===== config.mk =====
export PLATFORM = asap7
export DESIGN_NAME = ctrl_pipe_reg
export DESIGN_NICKNAME = d
export VERILOG_FILES = /design/src/rtl/ctrl_pipe_pkg.sv /design/src/rtl/ctrl_pipe_slot.sv /design/src/rtl/ctrl_pipe_reg.sv
export SDC_FILE = /design/constraint.sdc
export NUM_CORES = 1
export LEC_CHECK = 0
export ABC_CLOCK_PERIOD_IN_PS = 570
export CAP_MARGIN = 20
export CELL_PAD_IN_SITES_DETAIL_PLACEMENT = 1
export CELL_PAD_IN_SITES_GLOBAL_PLACEMENT = 1
export CORE_MARGIN = 1
export CORE_UTILIZATION = 50
export CORNER = BC
export CTS_BUF_LIST = BUFx4_ASAP7_75t_R BUFx8_ASAP7_75t_R BUFx16f_ASAP7_75t_R
export DETAILED_ROUTE_END_ITERATION = 16
export DONT_BUFFER_PORTS = 1
export PLACE_DENSITY_LB_ADDON = 0.1
export RECOVER_POWER = 25
export SLEW_MARGIN = 15
export SYNTH_ARGS = -nofsm -noshare
export SYNTH_HDL_FRONTEND = slang
export SYNTH_SLANG_ARGS = --single-unit

===== constraint.sdc =====
# times in ps, capacitances in fF
create_clock -name clk -period 570 [get_ports clk]
set_clock_uncertainty 20 [all_clocks]
set_input_delay 28.5 -clock clk [delete_from_list [all_inputs] [get_ports clk]]
set_output_delay 28.5 -clock clk [all_outputs]
set_load 5 [all_outputs]

===== src/rtl/ctrl_pipe_pkg.sv =====
// rtl/ctrl_pipe_pkg.sv - shared constants for the control-word pipeline
package ctrl_pipe_pkg;

  localparam int DEF_W     = 4;
  localparam int DEF_DEPTH = 2;
  localparam int DEF_CNT_W = 16;

  // Control word layout: {RegWrite, MemWrite, ResultSrc[1:0]}
  localparam int REGWRITE_BIT  = 3;
  localparam int MEMWRITE_BIT  = 2;
  localparam int RESULTSRC_LSB = 0;

  localparam logic [DEF_W-1:0] BUBBLE = '0;

endpackage


===== src/rtl/ctrl_pipe_slot.sv =====
// rtl/ctrl_pipe_slot.sv - one pipeline stage: valid bit, data, flush/hold/load, masking
module ctrl_pipe_slot
  import ctrl_pipe_pkg::*;
#(
  parameter int W = DEF_W
) (
  input  logic         clk,
  input  logic         reset,
  input  logic         flush,
  input  logic         hold,
  input  logic         load_valid,
  input  logic [W-1:0] load_ctrl,
  output logic         valid,
  output logic [W-1:0] ctrl
);

  logic [W-1:0] data;

  // Flush beats hold beats load; an invalid slot always stores zero data
  always_ff @(posedge clk or negedge reset) begin
    if (!reset) begin
      valid <= 1'b0;
      data  <= '0;
    end else if (flush) begin
      valid <= 1'b0;
      data  <= '0;
    end else if (!hold) begin
      valid <= load_valid;
      data  <= load_valid ? load_ctrl : '0;
    end
  end

  // Mask so an empty slot can never drive RegWrite/MemWrite downstream
  always_comb begin
    ctrl = valid ? data : '0;
  end

endmodule


===== src/rtl/ctrl_pipe_reg.sv =====
// rtl/ctrl_pipe_reg.sv - parametrised control pipeline with stall, flush and bubble counter
module ctrl_pipe_reg
  import ctrl_pipe_pkg::*;
#(
  parameter int W     = DEF_W,
  parameter int DEPTH = DEF_DEPTH,
  parameter int CNT_W = DEF_CNT_W
) (
  input  logic             clk,
  input  logic             reset,
  input  logic             in_valid,
  input  logic [W-1:0]     in_ctrl,
  output logic             in_ready,
  input  logic [DEPTH-1:0] stall,
  input  logic [DEPTH-1:0] flush,
  output logic [DEPTH-1:0] stage_valid,
  output logic [DEPTH*W-1:0] stage_ctrl,
  output logic             out_valid,
  output logic [W-1:0]     out_ctrl,
  input  logic             cnt_clr,
  output logic [CNT_W-1:0] bubble_cnt
);

  localparam logic [CNT_W-1:0] CNT_MAX = '1;

  logic [DEPTH-1:0] hold;

  genvar k;
  generate
    for (k = 0; k < DEPTH; k++) begin : g_stage
      logic         ld_valid;
      logic [W-1:0] ld_ctrl;

      // A stage is frozen by a stall on itself or on any later stage
      assign hold[k] = |(stall >> k);

      if (k == 0) begin : g_head
        assign ld_valid = in_valid;
        assign ld_ctrl  = in_ctrl;
      end else begin : g_body
        // A held predecessor hands on a bubble rather than a duplicate
        assign ld_valid = stage_valid[k-1] & ~hold[k-1];
        assign ld_ctrl  = stage_ctrl[(k-1)*W +: W];
      end

      ctrl_pipe_slot #(.W(W)) u_slot (
        .clk        (clk),
        .reset      (reset),
        .flush      (flush[k]),
        .hold       (hold[k]),
        .load_valid (ld_valid),
        .load_ctrl  (ld_ctrl),
        .valid      (stage_valid[k]),
        .ctrl       (stage_ctrl[k*W +: W])
      );
    end
  endgenerate

  assign in_ready  = ~hold[0];
  assign out_valid = stage_valid[DEPTH-1];
  assign out_ctrl  = stage_ctrl[(DEPTH-1)*W +: W];

  // Count empty last-stage cycles, saturating; clear wins over increment
  always_ff @(posedge clk or negedge reset) begin
    if (!reset) begin
      bubble_cnt <= '0;
    end else if (cnt_clr) begin
      bubble_cnt <= '0;
    end else if (!out_valid && bubble_cnt != CNT_MAX) begin
      bubble_cnt <= bubble_cnt + 1'b1;
    end
  end

endmodule


### Word level (Yosys, flattened, before mapping)

Index checks and enable logic that the tools add are counted.

| storage, ports and cells | value |
|---|---|
| bits of input ports | 12 |
| register bits after elaboration | 26 |
| memory bits (writable) | 0 |
| logic and storage cells | 29 |
| bits in latches | 0 |
| memories kept | 0 |
| ROM bits | 0 |
| output and inout bits | 32 |

| cells by class | value |
|---|---|
| $add $sub $neg | 1 |
| magnitude comparators | 0 |
| divide/modulo/power cells | 0 |
| multiplexer cells | 14 |
| shift-type cells | 0 |
| reductions and logical operators | 4 |
| bitwise logic cells | 2 |
| equal/unequal tests | 3 |
| multipliers | 0 |

Operator list:

| cell | count |
|---|---|
| two-way mux 16 bit | 2 |
| two-way mux 4 bit | 8 |
| adder 16 x 1 -> 16 bit (second input constant) | 1 |
| != test 16 bit (second input constant) | 1 |
| two-way mux 1 bit | 4 |
| != test 2 x 1 -> 1 bit (second input constant) | 1 |
| != test 2 bit (second input constant) | 1 |
| nonzero test 2 bit | 1 |
| OR reduction 2 bit | 1 |
| AND 1 bit | 1 |
| logical AND 1 bit | 1 |
| logical NOT 1 bit | 1 |
| NOT 1 bit | 1 |

### Logic depth before layout (Yosys ltp)

Gate-level depths: netlist (run 1).

| depth | value |
|---|---|
| depth after elaboration | 6 |
| mapped depth | 5 |
| depth with buffers taken out | 5 |

### Modules after synthesis

Synthesis (run 1) repeated with hierarchy kept, for this count alone.

| unflattened totals | value |
|---|---|
| cells, all modules | 153 |
| area total of the unflattened synthesis | 21.418 sq um |

Modules (own cells, without submodules):

| module | area each (sq um) | instances | seq. area each (sq um) | cells each |
|---|---|---|---|---|
| ctrl_pipe_reg | 13.486 | 1 | 6.065 | 97 |
| ctrl_pipe_slot | 3.966 | 2 | 1.895 | 28 |

### Worst setup path before layout (run 1)

OpenSTA, ideal clock, no wires.

| timing path | value |
|---|---|
| path kind | reg-to-reg |
| start | register bubble_cnt[2] |
| end | register bubble_cnt[13] |
| path buffers | 0 |
| arrival time | 177.3 ps |
| setup slack | 357.2 ps |
| clock period less this slack | 212.8 ps |
| library setup time | 15.5 ps |
| cell stages (with the launch flop) | 6 |
| path through | DFFASRHQNx1 OR4x1 OR3x2 OR3x2 OR3x1 AOI221x1 |

| on the way | value |
|---|---|
| word-level cells in the longest chain between the ends | 3 |
| elaborated cells between the ends (all ways) | 6 |
| classes of those cells | add/sub: 1; eq/ne: 1; mux: 2; reduce/logical: 2 |

Ends and longest elaborated chain:

| what | RTL line | RTL |
|---|---|---|
| start, declared | ctrl_pipe_reg.sv:21 | `output logic [CNT_W-1:0] bubble_cnt` |
| start signal, assigned | ctrl_pipe_reg.sv:70 | `bubble_cnt <= bubble_cnt + 1'b1;` |
| adder 16 x 1 -> 16 bit or != test 16 bit (tied branches) | ctrl_pipe_reg.sv:70, ctrl_pipe_reg.sv:69 |  |
| two-way mux 16 bit or logical AND 1 bit (tied branches) | ctrl_pipe_reg.sv:69 | `end else if (!out_valid && bubble_cnt != CNT_MAX) begin` |
| two-way mux 16 bit or nonzero test 2 bit (tied branches) | - |  |

Several ways; a longest one is shown, not always the timed one. The select of a mux whose other input is x is not followed.
A chain may end at the register's enable or synchronous reset.

### Final worst setup path (run 1)

| timing path | value |
|---|---|
| start | register g_stage[1].u_slot.valid |
| end | register bubble_cnt[13] |

| on the way | value |
|---|---|
| word-level cells in the longest chain between the ends | 3 |

Ends and longest elaborated chain:

| what | RTL line | RTL |
|---|---|---|
| start, declared | ctrl_pipe_slot.sv:13 | `output logic valid,` |
| start signal, assigned | ctrl_pipe_slot.sv:28 | `valid <= load_valid;` |
| logical NOT 1 bit | ctrl_pipe_reg.sv:69 |  |
| logical AND 1 bit | ctrl_pipe_reg.sv:69 |  |
| nonzero test 2 bit (no line) | - |  |

Every way passes these cells.

==> flow_metrics.tcl, run 1 <==
set metrics [dict create \
    use_m4_pct 2.881 \
    grt_max_degree 27 \
    wl_per_cell_um 1.921 \
    critPathLaunchType "register" \
    die_h_um 8.450 \
    setup_viol 0 \
    num_vias 1527 \
    timing.rr.end "bubble_cnt[13]$_DFFE_PN0P_" \
    power_uw 100.4 \
    peakVddDrop_v 0.002368 \
    overflow 0 \
    synthFlopType "DFFASRHQNx1" \
    grt_pass1_wl_um 725 \
    insertion_delay_ps 41 \
    ys_top_cells_by_count "26 x DFFASRHQNx1, 21 x INVx1, 18 x NOR2x1" \
    cts_buffers 3 \
    start_util_pct 52.58 \
    gp_congestion 0.4987 \
    drc_errors 0 \
    hold_viol_final 0 \
    ff2ff_path_depth 6 \
    yosys.area.top_type "DFFASRHQNx1" \
    critPathRequiredTime_ps 579 \
    ys.warnings.count 1 \
    status "complete, no violations" \
    hp-class "input port to async pin" \
    cts_tree "built" \
    synthTopCellsByArea "DFFASRHQNx1 47%, NOR2x1 7.6%, INVx1 4.4%" \
    seq_area_frac_synth_pct 47.37 \
    routed_wl_um 461 \
    synth.most_common_cell "DFFASRHQNx1" \
    cts.path.max_buffers 2 \
    post-route-period-util_pct 52.67 \
    cts.sinks 26 \
    finalMaxSlewViolations 0 \
    drtAntennaViolNets 0 \
    grtUsagem2_pct 19.18 \
    totalNegativeSetupSlack_ps 0 \
    diodes 0 \
    portBuffers 0 \
    cts_root_buf "BUFx4" \
    synthArstFlopShare_pct 100.0 \
    p_leak_uw 0.01110 \
    viasPerCell 6.363 \
    post_synth_instance_area_sq_um 20.81 \
    cts.htree.levels 1 \
    top_level_ports 44 \
    grt_usage_pct 8.347 \
    rows 23 \
    first_global_vias 1440 \
    cap_violations 0 \
    crit_fanout 14 \
    m3_usage_pct 16.40 \
    p_per_area_mw_per_mm2 3997 \
    finalNetCount 207 \
    rrSetupSlack_ps 270 \
    end_kind "register" \
    r2r_start "g_stage[1].u_slot.valid$_DFFE_PN0P_" \
    synthCells 146 \
    worstMarginPinSlew_ps 89.98 \
    arrival_ps 309 \
    yosysTopAreaCellShare_pct 47.37 \
    drtPass1Iterations 3 \
    initialDrtViolationCount 58 \
    core_region_area_sq_um 39.57 \
    yosys_register_bits 26 \
    syn_to_final_growth_pct 20.67 \
    yosysUniqueCellTypes 28 \
    max_freq_mhz 3331 \
    relSlewSlack_pct 71.88 \
    rsz0062_at_grt "false" \
    synth_area_per_cell_sq_um 0.1425 \
    path_clk_slew_ps 21 \
    layout-drive-gt1-share_pct 31.96 \
    nFillCells 307 \
    postCtsSetupBuffers 0 \
    dieArea_sq_um 71.40 \
    hpwl_um 308.2 \
    die_w_um 8.450 \
    grt_most_used_layer "M2" \
    worst-setup-path-type "register to register" \
    finalCriticalPeriod_ps 300.2 \
]
[cell families (layout without fill, tap and decap cells)]
group | Yosys count | in the layout | share of synthesized area, %
XOR/XNOR | 5 | 5 | 3.924
AND/OR/NAND/NOR | 61 | 61 | 27.68
other | 1 | 26 | 0.2102
flip-flops | 26 | 26 | 47.37
buffers and inverters | 31 | 54 | 7.919
AO/OA/AOI/OAI | 22 | 22 | 12.89
[area by class of cell]
cell class / count / area (sq um) / share of cell area, %
tie: 26 / 1.137 / 4.530
timing repair buffer: 29 / 2.114 / 8.420
inverter: 21 / 0.9185 / 3.659
sequential: 26 / 9.856 / 39.26
tap: 46 / 1.341 / 5.343
multi-input combinational: 88 / 9.258 / 36.88
clock buffer: 4 / 0.4811 / 1.916
[sequential cells by signal, summed over array words and instances, names as in the netlist]
register / flops
bubble_cnt: 16
g_stage.u_slot.data: 8
g_stage.u_slot.valid: 2
[repair_timing]
item / CTS / global route
endpoints found under the hold margin: 49 / 0
hold buffers: 29 / 0
resized for setup: 0 / 0
[metrics by stage]
stage	hold WS, ps	std cells	cell area [sq um]	util [%]	setup slack (ps)
6_report	1.078	240	25.11	63.45	269.8
5_1_grt	1.875	240	25.11	63.45	262.9
4_1_cts	1.525	240	25.11	63.45	274.9
3_5_place_dp	-7.882	207	22.51	56.89	291.3
3_3_place_gp	-7.758	207	22.51	56.89	293.3
2_1_floorplan	-8.404	171	21.90	-	357.2
[cell usage in the layout, fill, tap and decap left out, drive strengths merged]
cell type   n
OA21        4
OR3        10
DFFASRHQN  26
OR5         1
INV        21
XNOR2       5
AND4        2
OR4         6
AND5        1
NOR3        1
BUF        33
OR2         2
AO21        4
TIEHI      26
NOR2       18
OA211       4
OAI21       3
AOI21       1
AND3        9
OAI22       4
NAND2       4
AOI221      2
AND2        7
[power breakdown]
part	internal (uW)	switching, uW	leakage, uW
Combinational	5.86	10.4	0.00810
Clock	20.6	20.7	0.000381
Sequential	40.4	2.40	0.00262
[critical path, stage by stage, from the launching register on]
cell and delay [ps]:
DFFASRHQNx1 81, INVx1 53, OR3x2 45, OR3x2 32, OR3x1 26, AOI221x1 12, BUFx2 16
[per-layer routing]
metal,vias up,part of all wire [%],wire length [um]
M4,26,11,53
M7,-,0,0
M3,121,48,220
M1,549,-,-
M6,0,0,0
M5,0,5.6,26
M2,831,35,162
[worst max path at each step]
stage                                                    from                          to  slack (ps)  cells past startpoint
after detailed placement  g_stage[1].u_slot.valid$_DFFE_PN0P_  bubble_cnt[13]$_DFFE_PN0P_         291                      5
after global routing      g_stage[1].u_slot.valid$_DFFE_PN0P_  bubble_cnt[13]$_DFFE_PN0P_         263                      6
after global placement    g_stage[1].u_slot.valid$_DFFE_PN0P_  bubble_cnt[13]$_DFFE_PN0P_         293                      5
after floorplan                     bubble_cnt[2]$_DFFE_PN0P_  bubble_cnt[13]$_DFFE_PN0P_         357                      5
after CTS                 g_stage[1].u_slot.valid$_DFFE_PN0P_  bubble_cnt[13]$_DFFE_PN0P_         275                      6
final                     g_stage[1].u_slot.valid$_DFFE_PN0P_  bubble_cnt[13]$_DFFE_PN0P_         270                      6
(Power assumes the default switching activity.)
==> inputs of run 2 (changes only) <==
Settings changed: ABC_CLOCK_PERIOD_IN_PS 570 to 283, CORE_UTILIZATION 50 to 48.
Clock period 570 ps to 283 ps, I/O delays scaled along.
==> run 2 against run 1 <==
  * Via count increased by 5.4%
  * Non-clock buffer count up 23
  * Sequential power increased by 100%
  * Register-to-register slack got worse by 230 ps
  * Wire length increased by 16%
  * Critical path depth unchanged
  * Sequential cell count unchanged
  * Setup slack got worse by 230 ps
  * Combinational power increased by 140%
  * Total power grew 110%
==> flow_metrics.tcl, run 2 (synthesis gave the netlist of run 1 again) <==
set metrics [dict create \
    cts_tree "built" \
    routed_wl_um 535 \
    critPathRequiredTime_ps 292 \
    cts_buffers 3 \
    max_freq_mhz 4178 \
    p_per_area_mw_per_mm2 7755 \
    diodes 0 \
    layout_commonest_cell "BUFx2" \
    worstMarginPinSlew_ps 90.53 \
    finalMaxSlewViolations 0 \
    setup_viol 0 \
    crit_chain "OR4x1 > OR3x2 > OR3x2 > OR3x1 > AOI221x1 > BUFx2" \
    endpoint "bubble_cnt[13]$_DFFE_PN0P_" \
    most-common-layout-cells "50 x BUFx2, 26 x DFFASRHQNx1, 26 x TIEHIx1" \
    finalNetCount 230 \
    timing.rr.end "bubble_cnt[13]$_DFFE_PN0P_" \
    core_region_area_sq_um 42.34 \
    cp_slowest_cell "DFFASRHQNx1" \
    hpwl_um 331.9 \
    path_clk_slew_ps 22 \
    dp.cells 211 \
    cts.path.max_buffers 2 \
    crit_fanout 5 \
    worst-setup-path-type "register to register" \
    critPathLaunchType "register" \
    rsz0062_at_grt "false" \
    die_w_um 8.583 \
    instances_no_fill 265 \
    num_vias 1609 \
    viasPerCell 6.072 \
    dieArea_sq_um 73.67 \
    cts.htree.levels 1 \
    ff2ff_path_depth 6 \
    overflow 0 \
    die_h_um 8.583 \
    hp-class "input port to register" \
    finalCriticalPeriod_ps 239.3 \
    largest_register "bubble_cnt" \
    pre_cts_ws_ps 62.52 \
    grt_max_degree 27 \
    postCtsSetupBuffers 0 \
    cap_violations 0 \
    largest_register_ff_count 16 \
    post-route-period-util_pct 84.57 \
    crit_start "bubble_cnt[1]$_DFFE_PN0P_" \
    end_kind "register" \
    initialDrtViolationCount 33 \
    reg_top3 "bubble_cnt (16), g_stage.u_slot.data (8), g_stage.u_slot.valid (2)" \
    layout-drive-gt1-share_pct 39.17 \
    m4_length_um 47 \
    drtPass1Iterations 3 \
    wl_per_cell_um 2.019 \
    grt_pass1_wl_um 848 \
    p_leak_uw 0.01260 \
    cts_root_buf "BUFx4" \
    status "complete, no violations" \
    cts.sinks 26 \
    cpMostUsedCell "OR3x2" \
    worst_slack_ps 43.65 \
    peakVddDrop_v 0.002111 \
    first_global_vias 1662 \
    drtAntennaViolNets 0 \
    insertion_delay_ps 41 \
    drc_errors 0 \
    critPathMaxStageDelay_ps 57 \
    syn_to_final_growth_pct 29.15 \
    grt_usage_pct 9.131 \
    rows 24 \
    wl_m2_um 171 \
    hold_viol_final 0 \
    power_uw 208.4 \
    holdWs_ps 3.293 \
    arrival_ps 248 \
    totalNegativeSetupSlack_ps 0 \
    m3_length_um 291 \
    start_util_pct 49.14 \
    top_level_ports 44 \
    r2r_start "bubble_cnt[1]$_DFFE_PN0P_" \
    rrSetupSlack_ps 44 \
    relSlewSlack_pct 71.71 \
    portBuffers 0 \
    gp_congestion 0.5021 \
]
-- run 2: cell types whose count changed in the layout (fill, tap and decap cells not counted) --
cell   before  now
BUFx2      29   50
BUFx3       0    2
-- run 2: final cells by class --
class / count / area [sq um]
Sequential cell: 26 / 9.856
Inverter: 21 / 0.9185
Multi-Input combinational cell: 88 / 9.258
Fill cell: 339 / 15.47
Tap cell: 48 / 1.400
Clock buffer: 4 / 0.4811
Timing Repair Buffer: 52 / 3.820
Tie cell: 26 / 1.137
-- run 2: critical path, delay by kind of cell (launching register included) --
family,cells,cell delay [ps]
simple gates,4,122
buf+inv,1,15
flops,1,57
compound gates,1,12
-- run 2: worst min-delay path by stage --
| stage | start | endpoint | slack [ps] | cells past startpoint |
|---|---|---|---|---|
| after CTS | flush[1] | g_stage[1].u_slot.data[2]$_DFFE_PN0P_ | 0.2 | 5 |
| final | in_valid | g_stage[0].u_slot.data[1]$_DFFE_PN0P_ | 3 | 5 |
| after floorplan | reset | bubble_cnt[0]$_DFFE_PN0P_ | -23 | 0 |
| after detailed placement | reset | bubble_cnt[12]$_DFFE_PN0P_ | -22 | 0 |
| after global placement | reset | bubble_cnt[12]$_DFFE_PN0P_ | -22 | 0 |
| after global routing | in_valid | g_stage[0].u_slot.data[1]$_DFFE_PN0P_ | 3 | 5 |
-- run 2: per-layer routing --
layer / global-route usage (%) / share of wire (%) / up-vias
M7: 0 / 0 / -
M6: 0 / 0 / 0
M5: 3.103 / 4.5 / 0
M4: 3.182 / 8.8 / 29
M3: 20.63 / 54 / 94
M2: 17.07 / 32 / 890
M1: - / - / 596
-- run 2: through the flow --
| stage | cell area, sq um | util [%] |
|---|---|---|
| finish | 26.87 | 63.46 |
| global route | 26.87 | 63.46 |
| detailed placement | 22.74 | 53.72 |
| floorplan | 21.90 | - |
| global placement | 22.74 | 53.72 |
| CTS | 26.87 | 63.46 |
-- run 2: timing repair --
| item | CTS | global route |
|---|---|---|
| endpoints found under the hold margin | 52 | 0 |
| hold buffers | 50 | 0 |
| gates resized for setup | 0 | 0 |
| setup endpoints to repair | 0 | 0 |
-- run 2: where the power goes --
part / switching (uW) / internal [uW] / total, uW
registers: 4.84 / 81.3 / 86.2
logic: 23.0 / 15.6 / 38.6
clock network: 42.1 / 41.5 / 83.6
==> inputs of run 3 (changes only) <==
Settings changed: ABC_CLOCK_PERIOD_IN_PS 283 to 200, CORE_UTILIZATION 48 to 44.
Clock period 283 ps to 200 ps, I/O delays scaled along.
==> run 3 against run 2 <==
  * The run now ends with negative setup slack unresolved
  * Combinational power rose by 81%
  * Via count rose by 17%
  * Die area rose by 6.9%
  * Register-to-register slack got worse by 55 ps
  * Highest routed layer unchanged
  * Fmax rose by 13%
==> flow_metrics.tcl, run 3 (synthesis gave the netlist of run 1 again) <==
set metrics [dict create \
    arrival_ps 222 \
    layout-drive-gt1-share_pct 49.81 \
    cts.htree.levels 1 \
    portBuffers 0 \
    cap_violations 0 \
    status "finished, violations left" \
    first_global_vias 1814 \
    initialDrtViolationCount 24 \
    rows 25 \
    wl_per_cell_um 1.994 \
    start_util_pct 45.30 \
    end_kind "register" \
    hold_viol_final 0 \
    overflow 0 \
    crit_fanout 4 \
    peakVddDrop_v 0.004163 \
    reg_top3 "bubble_cnt (16), g_stage.u_slot.data (8), g_stage.u_slot.valid (2)" \
    instances_no_fill 309 \
    critPathLaunchType "register" \
    rsz0062_at_grt "true" \
    finalNetCount 272 \
    die_w_um 8.876 \
    cts_buffers 3 \
    p_per_area_mw_per_mm2 9516 \
    finalCriticalPeriod_ps 211.5 \
    m4_length_um 60 \
    syn_to_final_growth_pct 47.09 \
    layout_commonest_cell "BUFx2" \
    worst_slack_ps -11.53 \
    insertion_delay_ps 41 \
    post-route-period-util_pct 105.8 \
    violations "negative setup slack" \
    core_region_area_sq_um 45.93 \
    critPathRequiredTime_ps 210 \
    largest_register "bubble_cnt" \
    hpwl_um 369.4 \
    relSlewSlack_pct 71.91 \
    pre_cts_ws_ps -7.953 \
    cts.path.max_buffers 2 \
    diodes 0 \
    drtPass1Iterations 3 \
    routed_wl_um 616 \
    path_clk_slew_ps 22 \
    grt_pass1_wl_um 937 \
    m3_length_um 324 \
    drc_errors 0 \
    hp-class "input port to register" \
    drtAntennaViolNets 0 \
    p_leak_uw 0.01768 \
    cts_tree "built" \
    grt_usage_pct 9.746 \
    dieArea_sq_um 78.78 \
    finalMaxSlewViolations 0 \
    die_h_um 8.876 \
    num_vias 1875 \
    largest_register_ff_count 16 \
    max_freq_mhz 4728 \
    viasPerCell 6.068 \
    top_level_ports 44 \
    setup_viol 11 \
    cts.sinks 26 \
    worstMarginPinSlew_ps 89.90 \
    most-common-layout-cells "55 x BUFx2, 38 x BUFx3, 26 x DFFASRHQNx1, 26 x TIEHIx1, 21 x INVx1" \
    grt_max_degree 27 \
    wl_m2_um 207 \
    dp.cells 242 \
    cts_root_buf "BUFx4" \
    worst-setup-path-type "register to register" \
    gp_congestion 0.5183 \
]
==> run 3: critical path, cell delays in order (launching register included) <==
cell and delay (ps):
DFFASRHQNx1 47, OR4x1 36, OR3x2 30, OR3x2 30, OR3x1 25, AOI221x1 11
==> run 3: worst paths after layout <==
path | slack, ps | depth (start not counted) | endpoint | start
min in group asynchronous | 5 | 5 | bubble_cnt[4]$_DFFE_PN0P_ | reset
worst max register to register | -12 | 5 | bubble_cnt[13]$_DFFE_PN0P_ | bubble_cnt[3]$_DFFE_PN0P_
worst min register to register | 22 | 1 | g_stage[1].u_slot.data[0]$_DFFE_PN0P_ | g_stage[1].u_slot.data[0]$_DFFE_PN0P_
worst max-delay path | -12 | 5 | bubble_cnt[13]$_DFFE_PN0P_ | bubble_cnt[3]$_DFFE_PN0P_
max in group asynchronous | 132 | 5 | g_stage[1].u_slot.data[2]$_DFFE_PN0P_ | reset
worst min-delay path | 3 | 6 | bubble_cnt[13]$_DFFE_PN0P_ | cnt_clr
==> run 3: final cells by class <==
cell class                 instances  area [sq um]
inverter                          21        0.9185
tie                               26         1.137
fill                             388         15.32
clock buffer                       3        0.3062
sequential                        26         9.856
clock inverter                     1       0.07290
timing repair buffer              94         7.480
multi-input combinational         88         9.375
tap                               50         1.458
==> run 3: repair_timing <==
item | in CTS | in global routing
setup buffers | 2 | 6
hold buffers | 55 | 0
endpoints found under the hold margin | 52 | 0
setup endpoints to repair | 7 | 14
gates resized for setup | 0 | 1
pin swaps | 2 | 6
==> run 3: per-layer routing <==
| metal | global-route usage (%) | vias to the layer above | share of wire [%] |
|---|---|---|---|
| M1 | - | 679 | - |
| M2 | 19.46 | 1039 | 34 |
| M3 | 21.51 | 130 | 53 |
| M4 | 3.277 | 27 | 9.7 |
| M5 | 2.879 | 0 | 3.9 |
| M6 | 0 | 0 | 0 |
| M7 | 0 | - | 0 |
==> run 3: where the power goes <==
part           internal [uW]  switching [uW]  leakage [uW]
combinational           30.2            39.6        0.0148
clock                   39.2            64.0      0.000277
sequential               115            3.25       0.00262
==> run 3: stage by stage <==
stage	utilization [%]	power [uW]	setup TNS [ps]	instance area [sq um]	hold slack, ps
floorplan	-	155.6	-40.44	21.96	-26.90
global placement	55.43	164.4	-11.93	25.46	-26.36
detailed placement	55.43	164.9	-27.14	25.46	-26.38
CTS	65.37	288.5	-37.36	30.02	0.9647
global route	66.63	297.8	-101.5	30.60	5.046
finish	66.63	291.2	-63.41	30.60	3.215
